**src/rtl/gbt_elink_frame_rx.sv**
```systemverilog
// gbt_elink_frame_rx
// Receives one 16-bit GBT downlink elink word per 40 MHz cycle. Bits [15:12]
// are TTC strobes and are registered every cycle. Bits [11:0] carry a framed
// register request: header, ADDR_WORDS address words, DATA_WORDS data words
// and an end word. Each good frame produces a one-cycle request strobe.
//
// Ports
//   ttc_clk_40_i      40 MHz frame clock (sole clock)
//   reset_i           synchronous active-high reset
//   gbt_rx_data_i     received word: [15:12] TTC, [11:0] payload
//   req_en_o          one-cycle request strobe
//   req_we_o          1 = write, 0 = read (held until next request)
//   req_addr_o        request address (held until next request)
//   req_data_o        request write data (held until next request)
//   ttc_l1a_o, ttc_calpulse_o, ttc_resync_o, ttc_bc0_o
//                     registered copies of gbt_rx_data_i[15..12]
//   frame_err_o       one-cycle pulse when a frame is rejected
//   frame_err_cnt_o   saturating count of rejected frames
//   locked_o          high after LOCK_FRAMES consecutive good frames
module gbt_elink_frame_rx #(
  parameter int          ADDR_W      = 32,
  parameter int          DATA_W      = 32,
  parameter logic [11:0] FRAME_END   = 12'hABC,
  parameter bit          FRAME_CHECK = 1'b1,
  parameter int          LOCK_FRAMES = 4,
  parameter int          ERR_CNT_W   = 16
) (
  input  logic                 ttc_clk_40_i,
  input  logic                 reset_i,
  input  logic [15:0]          gbt_rx_data_i,
  output logic                 req_en_o,
  output logic                 req_we_o,
  output logic [ADDR_W-1:0]    req_addr_o,
  output logic [DATA_W-1:0]    req_data_o,
  output logic                 ttc_l1a_o,
  output logic                 ttc_calpulse_o,
  output logic                 ttc_resync_o,
  output logic                 ttc_bc0_o,
  output logic                 frame_err_o,
  output logic [ERR_CNT_W-1:0] frame_err_cnt_o,
  output logic                 locked_o
);

  localparam int ADDR_WORDS = (ADDR_W - 8 + 11) / 12;
  localparam int DATA_WORDS = (DATA_W + 11) / 12;
  localparam int ADDR_LO_W  = ADDR_W - 8;

  typedef enum logic [1:0] {
    S_IDLE,
    S_ADDR,
    S_DATA,
    S_END
  } state_t;

  state_t state, state_nxt;

  logic [2:0]           word_cnt, word_cnt_nxt;
  logic [11:0]          payload;
  logic                 hdr_hit, shift_a, shift_d, frame_good, frame_bad;
  logic                 hdr_we;
  logic [7:0]           hdr_msb;
  logic [ADDR_LO_W-1:0] addr_sr;
  logic [DATA_W-1:0]    data_sr;
  logic [7:0]           good_cnt;

  assign payload  = gbt_rx_data_i[11:0];
  assign locked_o = (good_cnt == 8'(LOCK_FRAMES));

  always_comb begin
    state_nxt    = state;
    word_cnt_nxt = word_cnt;
    hdr_hit      = 1'b0;
    shift_a      = 1'b0;
    shift_d      = 1'b0;
    frame_good   = 1'b0;
    frame_bad    = 1'b0;
    case (state)
      S_IDLE: begin
        if (payload[11] && (payload[9:8] == 2'b00)) begin
          hdr_hit      = 1'b1;
          state_nxt    = S_ADDR;
          word_cnt_nxt = '0;
        end
      end
      S_ADDR: begin
        shift_a = 1'b1;
        if (word_cnt == 3'(ADDR_WORDS - 1)) begin
          state_nxt    = S_DATA;
          word_cnt_nxt = '0;
        end else begin
          word_cnt_nxt = word_cnt + 3'd1;
        end
      end
      S_DATA: begin
        shift_d = 1'b1;
        if (word_cnt == 3'(DATA_WORDS - 1)) begin
          state_nxt    = S_END;
          word_cnt_nxt = '0;
        end else begin
          word_cnt_nxt = word_cnt + 3'd1;
        end
      end
      S_END: begin
        // The end word always returns to IDLE; it is never itself re-parsed
        // as a header, so the next word is the first header candidate.
        if (!FRAME_CHECK || (payload == FRAME_END)) frame_good = 1'b1;
        else                                        frame_bad  = 1'b1;
        state_nxt = S_IDLE;
      end
      default: state_nxt = S_IDLE;
    endcase
  end

  always_ff @(posedge ttc_clk_40_i) begin
    if (reset_i) begin
      state    <= S_IDLE;
      word_cnt <= '0;
    end else begin
      state    <= state_nxt;
      word_cnt <= word_cnt_nxt;
    end
  end

  always_ff @(posedge ttc_clk_40_i) begin
    if (reset_i) begin
      ttc_l1a_o       <= 1'b0;
      ttc_calpulse_o  <= 1'b0;
      ttc_resync_o    <= 1'b0;
      ttc_bc0_o       <= 1'b0;
      req_en_o        <= 1'b0;
      req_we_o        <= 1'b0;
      req_addr_o      <= '0;
      req_data_o      <= '0;
      frame_err_o     <= 1'b0;
      frame_err_cnt_o <= '0;
      good_cnt        <= '0;
      hdr_we          <= 1'b0;
      hdr_msb         <= '0;
      addr_sr         <= '0;
      data_sr         <= '0;
    end else begin
      ttc_l1a_o      <= gbt_rx_data_i[15];
      ttc_calpulse_o <= gbt_rx_data_i[14];
      ttc_resync_o   <= gbt_rx_data_i[13];
      ttc_bc0_o      <= gbt_rx_data_i[12];
      req_en_o       <= frame_good;
      frame_err_o    <= frame_bad;

      if (hdr_hit) begin
        hdr_we  <= payload[10];
        hdr_msb <= payload[7:0];
      end
      // Shift registers keep only the low bits of the 12-bit word field;
      // upper pad bits fall off the top as later words arrive.
      if (shift_a) addr_sr <= ADDR_LO_W'({addr_sr, payload});
      if (shift_d) data_sr <= DATA_W'({data_sr, payload});

      if (frame_good) begin
        req_we_o   <= hdr_we;
        req_addr_o <= {hdr_msb, addr_sr};
        req_data_o <= data_sr;
        if (good_cnt != 8'(LOCK_FRAMES)) good_cnt <= good_cnt + 8'd1;
      end
      if (frame_bad) begin
        good_cnt <= '0;
        if (frame_err_cnt_o != '1) frame_err_cnt_o <= frame_err_cnt_o + 1'b1;
      end
    end
  end

endmodule

```
**config.mk**
```make
export PLATFORM = ihp-sg13g2
export DESIGN_NAME = gbt_elink_frame_rx
export DESIGN_NICKNAME = d
export VERILOG_FILES = /design/src/rtl/gbt_elink_frame_rx.sv
export SDC_FILE = /design/constraint.sdc
export NUM_CORES = 1
export LEC_CHECK = 0
export BUFFER_PORTS_ARGS = -buffer_cell sg13g2_buf_4
export CORE_ASPECT_RATIO = 0.75
export CORE_MARGIN = 24
export CORE_UTILIZATION = 24
export CTS_BUF_LIST = sg13g2_buf_16
export CTS_CLUSTER_SIZE = 8
export DETAILED_ROUTE_END_ITERATION = 8
export GPL_TIMING_DRIVEN = 0
export PLACE_DENSITY = 0.44
export SLEW_MARGIN = 30
export SYNTH_ARGS = -nofsm -noshare
export SYNTH_HDL_FRONTEND = slang
export SYNTH_SLANG_ARGS = --single-unit
```
**constraint.sdc**
```tcl
create_clock -name ttc_clk_40_i -period 1.5 [get_ports ttc_clk_40_i]
set_input_delay 0.15 -clock ttc_clk_40_i [delete_from_list [all_inputs] [get_ports ttc_clk_40_i]]
set_output_delay 0.15 -clock ttc_clk_40_i [all_outputs]
set_load 0.05 [all_outputs]
```
==> flow_summary.json, run 1 <==
{
  "outcome": "finished with violations",
  "violations": "fanout limit",
  "ant_nets": 0,
  "route.metal4.wl_um": 148,
  "setup_viol": 0,
  "fin_setup_tns_ns": 0,
  "grt_max_degree": 17,
  "p_switching_w": 0.00197,
  "nFillCells": 3667,
  "synth_top_cell_by_area": "dfrbpq_1",
  "overflow": 0,
  "metal2Wirelength_mm": 16.4,
  "synth_top_cell_area_share_pct": 58.9,
  "num_rows": 54,
  "drt_iter0_markers": 159,
  "gp_congestion": 0.495,
  "die_x_um": 324,
  "period_minus_slack_ns": 1.38,
  "hold_start": "gbt_rx_data_i[8]",
  "postSynthCellCount": 789,
  "fin_area_um2": 19200,
  "area_growth_pct": 39.8,
  "cp.arrival_ns": 1.53,
  "routedWlPerCell_um": 28.4,
  "yosysUniqueCellTypes": 36,
  "htreeDepth": 5,
  "ys.flop_type": "dfrbpq_1",
  "n_antenna_cell": 0,
  "synthTopCellsByArea": "dfrbpq_1 (59%), nand2_1 (14%), a21oi_1 (9.6%), buf_16 (1.7%), buf_1 (1.5%)",
  "clock_latency_ns": 0.30,
  "cts_buffers": 49,
  "crit_required_ns": 1.65,
  "avgSynthCellArea_um2": 17.4,
  "power.internal_w": 0.0108,
  "drt-pass1-iter-count": 4,
  "mostFrequentLayoutCell": "nand2_1",
  "core_area_um2": 56300,
  "fp.dieH_um": 255,
  "rsz0062_at_grt": "no",
  "place_hpwl_mm": 26.2,
  "drc": 0,
  "seqPwrFrac_pct": 47.0,
  "maxCapViolCount": 0,
  "power_frac_clock_pct": 50.7,
  "leakagePower_nw": 2440,
  "timing.final.crit_share_pct": 92.0,
  "worst_pin_slew_ns": 0.295,
  "max_freq_mhz": 725,
  "slew_viol_final": 0,
  "antenna_found_initial": 0,
  "cts_sinks": 165,
  "power_density_nw_per_um2": 668,
  "finClkSkew_ns": 0.0153,
  "finalWorstSetupSlack_ns": 0.120,
  "timing.reg2reg.setup_slack_ns": 0.12,
  "start_util_pct": 24.3,
  "combPwrFrac_pct": 2.2,
  "layout-drive-gt1-share_pct": 17.9,
  "mostFrequentLayoutCells": "nand2_1 (271), dfrbpq_1 (165), tiehi (165)",
  "worstHoldPathCells": 3,
  "whs_ns": 0.0517,
  "final_util_pct": 34.0,
  "track_usage_pct": 5.29,
  "path_class": "register to register",
  "layout.nets": 1181,
  "wirelength_mm": 33.1,
  "yosysSeqAreaShare_pct": 58.9,
  "dieArea_um2": 82600,
  "ir_drop_uv": 31900,
  "grt_pass1_vias": 6579,
  "syn-cell-area_um2": 13700,
  "yosys_warnings": 1,
  "critPathLaunchType": "register",
  "clk_pin_slew_worst_paths_ns": 0.02,
  "clk_path_buf_depth": 3,
  "ff2ff_path_depth": 10,
  "path_max_fanout": 8,
  "placed_cell_area_um2": 16800,
  "hold_class": "primary input to register",
  "hold_viol_final": 0,
  "switching_share_pct": 15.4,
  "endpoint_kind": "register",
  "viasPerCell": 5.16,
  "cts_setup_buffers": 0,
  "drv_fanout": 1,
  "io_pins": 106,
  "slew_headroom_pct": 88.2,
  "grt_pass1_wl_mm": 49.1,
  "root_buffer": "buf_16",
  "port_buffers": 104,
  "rr_startpoint": "state[1]",
  "vias": 6011,
  "pre_cts_ws_ns": -0.609,
  "cts_tree": "built",
  "synth-seq-cells": 165,
  "r2r-end": "req_data_o[2]",
  "holdPathEnd": "data_sr[8]",
  "wl_metal3_mm": 16.5,
  "n_tap_cell": 0
}
registers in the layout, indices dropped and copies added, names as in the netlist:
name             count
ttc_l1a_o            1
frame_err_o          1
word_cnt             3
ttc_resync_o         1
state                2
hdr_we               1
addr_sr             24
req_we_o             1
frame_err_cnt_o     16
req_addr_o          32
ttc_bc0_o            1
ttc_calpulse_o       1
req_en_o             1
good_cnt             8
req_data_o          32
data_sr             32
hdr_msb              8
final cells by class:
type	instances	area (um^2)	area share (%)
repair buffers	159	2000	10.5
plain buffers	63	826	4.31
flip-flops and latches	165	8080	42.2
clock buffers	49	2220	11.6
tie cells	165	1200	6.25
multi-input cells	554	4780	24.9
inverters	6	32.7	0.170
clock inverters	5	27.2	0.142
timing repair:
action	CTS	global route
resized for setup	7	7
endpoints found under the hold margin	7	0
hold buffers	7	0
endpoints found under the setup margin	34	38
stage by stage:
step,total power (W),instances
floorplan,0.00621,953
global route,0.0131,1166
detailed placement,0.00634,1105
CTS,0.0129,1166
finish,0.0128,1166
global placement,0.00631,1057
cells by family after synthesis:
family / Yosys count / share of synthesized area (%)
AO/OA/AOI/OAI: 157 / 10.6
XOR/XNOR: 7 / 0.741
buffers and inverters: 69 / 6.26
flip-flops: 165 / 58.9
multiplexers: 8 / 1.06
other: 1 / 0.0529
AND/OR/NAND/NOR: 382 / 22.4
power by group through the flow:
stage | sequential, W | clock (W) | combinational, W
finish | 0.00602 | 0.00650 | 0.000286
global route | 0.00602 | 0.00680 | 0.000324
floorplan | 0.00607 | 0 | 0.000143
detailed placement | 0.00606 | 0 | 0.000274
global placement | 0.00606 | 0 | 0.000251
CTS | 0.00602 | 0.00659 | 0.000286
worst max path at each step:
stage | cells past startpoint | slack, ns | start | to
floorplan | 7 | 0.13 | frame_err_cnt_o[0] | frame_err_cnt_o[10]
global placement | 10 | -0.02 | gbt_rx_data_i[11] | req_addr_o[9]
detailed placement | 12 | -0.61 | gbt_rx_data_i[11] | req_data_o[3]
CTS | 10 | 0.01 | state[1] | req_data_o[5]
global route | 10 | 0.004 | state[1] | req_data_o[11]
finish | 10 | 0.12 | state[1] | req_data_o[2]
critical path, cell delays in order, from the launching register on:
cell	delay [ns]
dfrbpq_1	0.17
buf_2	0.11
and2_2	0.14
and3_2	0.18
buf_8	0.10
buf_16	0.08
buf_8	0.10
buf_16	0.08
buf_2	0.13
nand2_1	0.09
a21oi_1	0.08
synthesized netlist by cell type, types with 8 or more instances:
| cell type | count |
|---|---|
| nand2_1 | 271 |
| nor3_1 | 9 |
| mux2_1 | 8 |
| nor2b_1 | 16 |
| nand3_1 | 8 |
| nand4_1 | 9 |
| buf_2 | 19 |
| buf_1 | 28 |
| nand2b_1 | 9 |
| dfrbpq_1 | 165 |
| nor2_1 | 27 |
| a21oi_1 | 145 |
per-layer routing:
| layer | GRT usage [%] | share of wire (%) |
|---|---|---|
| Metal5 | 0 | 0.21 |
| Metal4 | 0 | 0.45 |
| Metal3 | 9.81 | 50 |
| Metal2 | 11.5 | 50 |
(Power assumes the default switching activity.)
==> inputs of run 2 (changes only) <==
Settings changed: CELL_PAD_IN_SITES_DETAIL_PLACEMENT set to 1, CELL_PAD_IN_SITES_GLOBAL_PLACEMENT set to 2, PLACE_DENSITY 0.44 to 0.58.
==> run 2 against run 1 <==
Net effect: the flow still finishes with violations (fanout limit); flip-flop and latch count unchanged; global-route usage up 0.30 points; sequential share of layout area down 0.060 points; cell area up 0.14%; utilization about the same; critical path depth unchanged; final cell count up 0.17%; combinational power about the same; non-clock buffer count up 2; largest power group unchanged.
==> flow_summary.json, run 2 (synthesis results as in run 1) <==
{
  "outcome": "finished with violations",
  "violations": "fanout limit",
  "port_buffers": 104,
  "drc": 0,
  "cts_buffers": 49,
  "critical_path_buf_inv_count": 6,
  "combPwrFrac_pct": 2.2,
  "hold_viol_final": 0,
  "drt-pass1-iter-count": 4,
  "setup_viol": 0,
  "htreeDepth": 5,
  "io_pins": 106,
  "layout-drive-gt1-share_pct": 18.2,
  "hold_class": "primary input to register",
  "fp.dieH_um": 255,
  "layout.nets": 1183,
  "path_delay_family": "buffers and inverters",
  "clock_latency_ns": 0.29,
  "n_tap_cell": 0,
  "slew_viol_final": 0,
  "cts_tree": "built",
  "drv_fanout": 1,
  "max_freq_mhz": 718,
  "power.internal_w": 0.0108,
  "n_antenna_cell": 0,
  "final_util_pct": 34.1,
  "overflow": 0,
  "p_switching_w": 0.00202,
  "root_buffer": "buf_16",
  "cp.arrival_ns": 1.55,
  "antenna_found_initial": 0,
  "rsz0062_at_grt": "no",
  "viasPerCell": 5.13,
  "wl_metal3_mm": 16.7,
  "area_growth_pct": 40.0,
  "path_cells": "buf_2 > and2_1 > and3_2 > buf_8 > buf_16 > buf_8 > buf_16 > buf_2 > nand2_1 > a21oi_1",
  "place_hpwl_mm": 27.7,
  "power_frac_clock_pct": 51.0,
  "slowest_delay_ns": 0.20,
  "vias": 5995,
  "metal2Wirelength_mm": 18.2,
  "wirelength_mm": 35.0,
  "die_x_um": 324,
  "start_util_pct": 24.3,
  "grt_pass1_wl_mm": 51.6,
  "dieArea_um2": 82600,
  "switching_share_pct": 15.7,
  "path_class": "register to register",
  "core_area_um2": 56300,
  "ir_drop_uv": 14100,
  "clk_path_buf_depth": 3,
  "cts_sinks": 165,
  "endpoint_kind": "register",
  "ant_nets": 0,
  "critPathLaunchType": "register",
  "drt_iter0_markers": 184,
  "finClkSkew_ns": 0.00640,
  "gp_congestion": 0.479,
  "slew_headroom_pct": 89.1,
  "grt_pass1_vias": 6844,
  "crit_required_ns": 1.66,
  "track_usage_pct": 5.60,
  "route.metal4.wl_um": 144,
  "power_density_nw_per_um2": 670,
  "clk_pin_slew_worst_paths_ns": 0.02,
  "largestRegisters": "data_sr: 32 flops, req_addr_o: 32 flops, req_data_o: 32 flops",
  "seqPwrFrac_pct": 46.8,
  "fin_setup_tns_ns": 0,
  "num_rows": 54,
  "leakagePower_nw": 2360,
  "routedWlPerCell_um": 30.0,
  "path_max_fanout": 8,
  "grt_max_degree": 17,
  "timing.final.crit_share_pct": 92.9,
  "mostFrequentLayoutCell": "nand2_1",
  "worst_pin_slew_ns": 0.274,
  "mostFrequentLayoutCells": "nand2_1 (270), dfrbpq_1 (165), tiehi (165)",
  "maxCapViolCount": 0,
  "period_minus_slack_ns": 1.39,
  "crit_slowest_cell": "and3_2"
}
[run 2: cell types whose count changed in the layout (fill, tap and decap cells not counted), sizes merged]
cell / before / now
buf: 264 / 266
[run 2: power by group through the flow]
stage	combinational [W]	sequential, W	clock, W
final	0.000288	0.00602	0.00655
after global routing	0.000327	0.00602	0.00687
after CTS	0.000289	0.00602	0.00666
after detailed placement	0.000276	0.00606	0
after global placement	0.000254	0.00606	0
after floorplan	0.000143	0.00607	0
[run 2: worst register-to-register path: stages (launching register included)]
cell,delay [ns]
dfrbpq_1,0.17
buf_2,0.12
and2_1,0.13
and3_2,0.20
buf_8,0.10
buf_16,0.07
buf_8,0.10
buf_16,0.08
buf_2,0.11
nand2_1,0.11
a21oi_1,0.08
[run 2: metal layers]
metal   global-route usage (%)  part of all wire, %  up-vias
Metal5                       0                    0        -
Metal4                       0                 0.41        0
Metal3                    9.89                   48       19
Metal2                    12.8                   52     2646
Metal1                       -                    -     3330
[run 2: final timing paths]
| path | start | endpoint | slack (ns) | cells after the start |
|---|---|---|---|---|
| hold reg to reg | data_sr[25] | req_data_o[25] | 0.29 | 2 |
| setup / recovery | state[1] | req_data_o[9] | 0.11 | 10 |
| hold / removal | gbt_rx_data_i[9] | addr_sr[9] | 0.05 | 3 |
| setup reg to reg | state[1] | req_data_o[9] | 0.11 | 10 |
[run 2: what timing repair did]
action,in CTS,in global routing
pin swaps,0,1
hold buffers,7,0
gates resized for setup,10,8
setup endpoints to repair,38,48
hold endpoints to repair,7,0
setup buffers,0,2
[run 2: area by class of cell]
| cell class | instances | area (um^2) |
|---|---|---|
| clock inverters | 5 | 27.2 |
| plain buffers | 63 | 827 |
| fillers | 3945 | 37100 |
| clock buffers | 49 | 2220 |
| tie cells | 165 | 1200 |
| repair buffers | 161 | 2030 |
| inverters | 6 | 32.7 |
| multi-input cells | 554 | 4780 |
| flip-flops and latches | 165 | 8080 |
[run 2: metrics by stage]
stage / area, um^2 / std cells / worst slack [ns] / total power, W / hold slack [ns]
after floorplan: 14900 / 953 / 0.132 / 0.00621 / 0.240
after detailed placement: 16800 / 1105 / -0.567 / 0.00634 / 0.287
after global placement: 16400 / 1057 / -0.000723 / 0.00632 / 0.287
final: 19200 / 1168 / 0.106 / 0.0129 / 0.0508
after global routing: 19200 / 1168 / 0.00424 / 0.0132 / 0.0290
after CTS: 19200 / 1166 / 0.00982 / 0.0130 / 0.00192
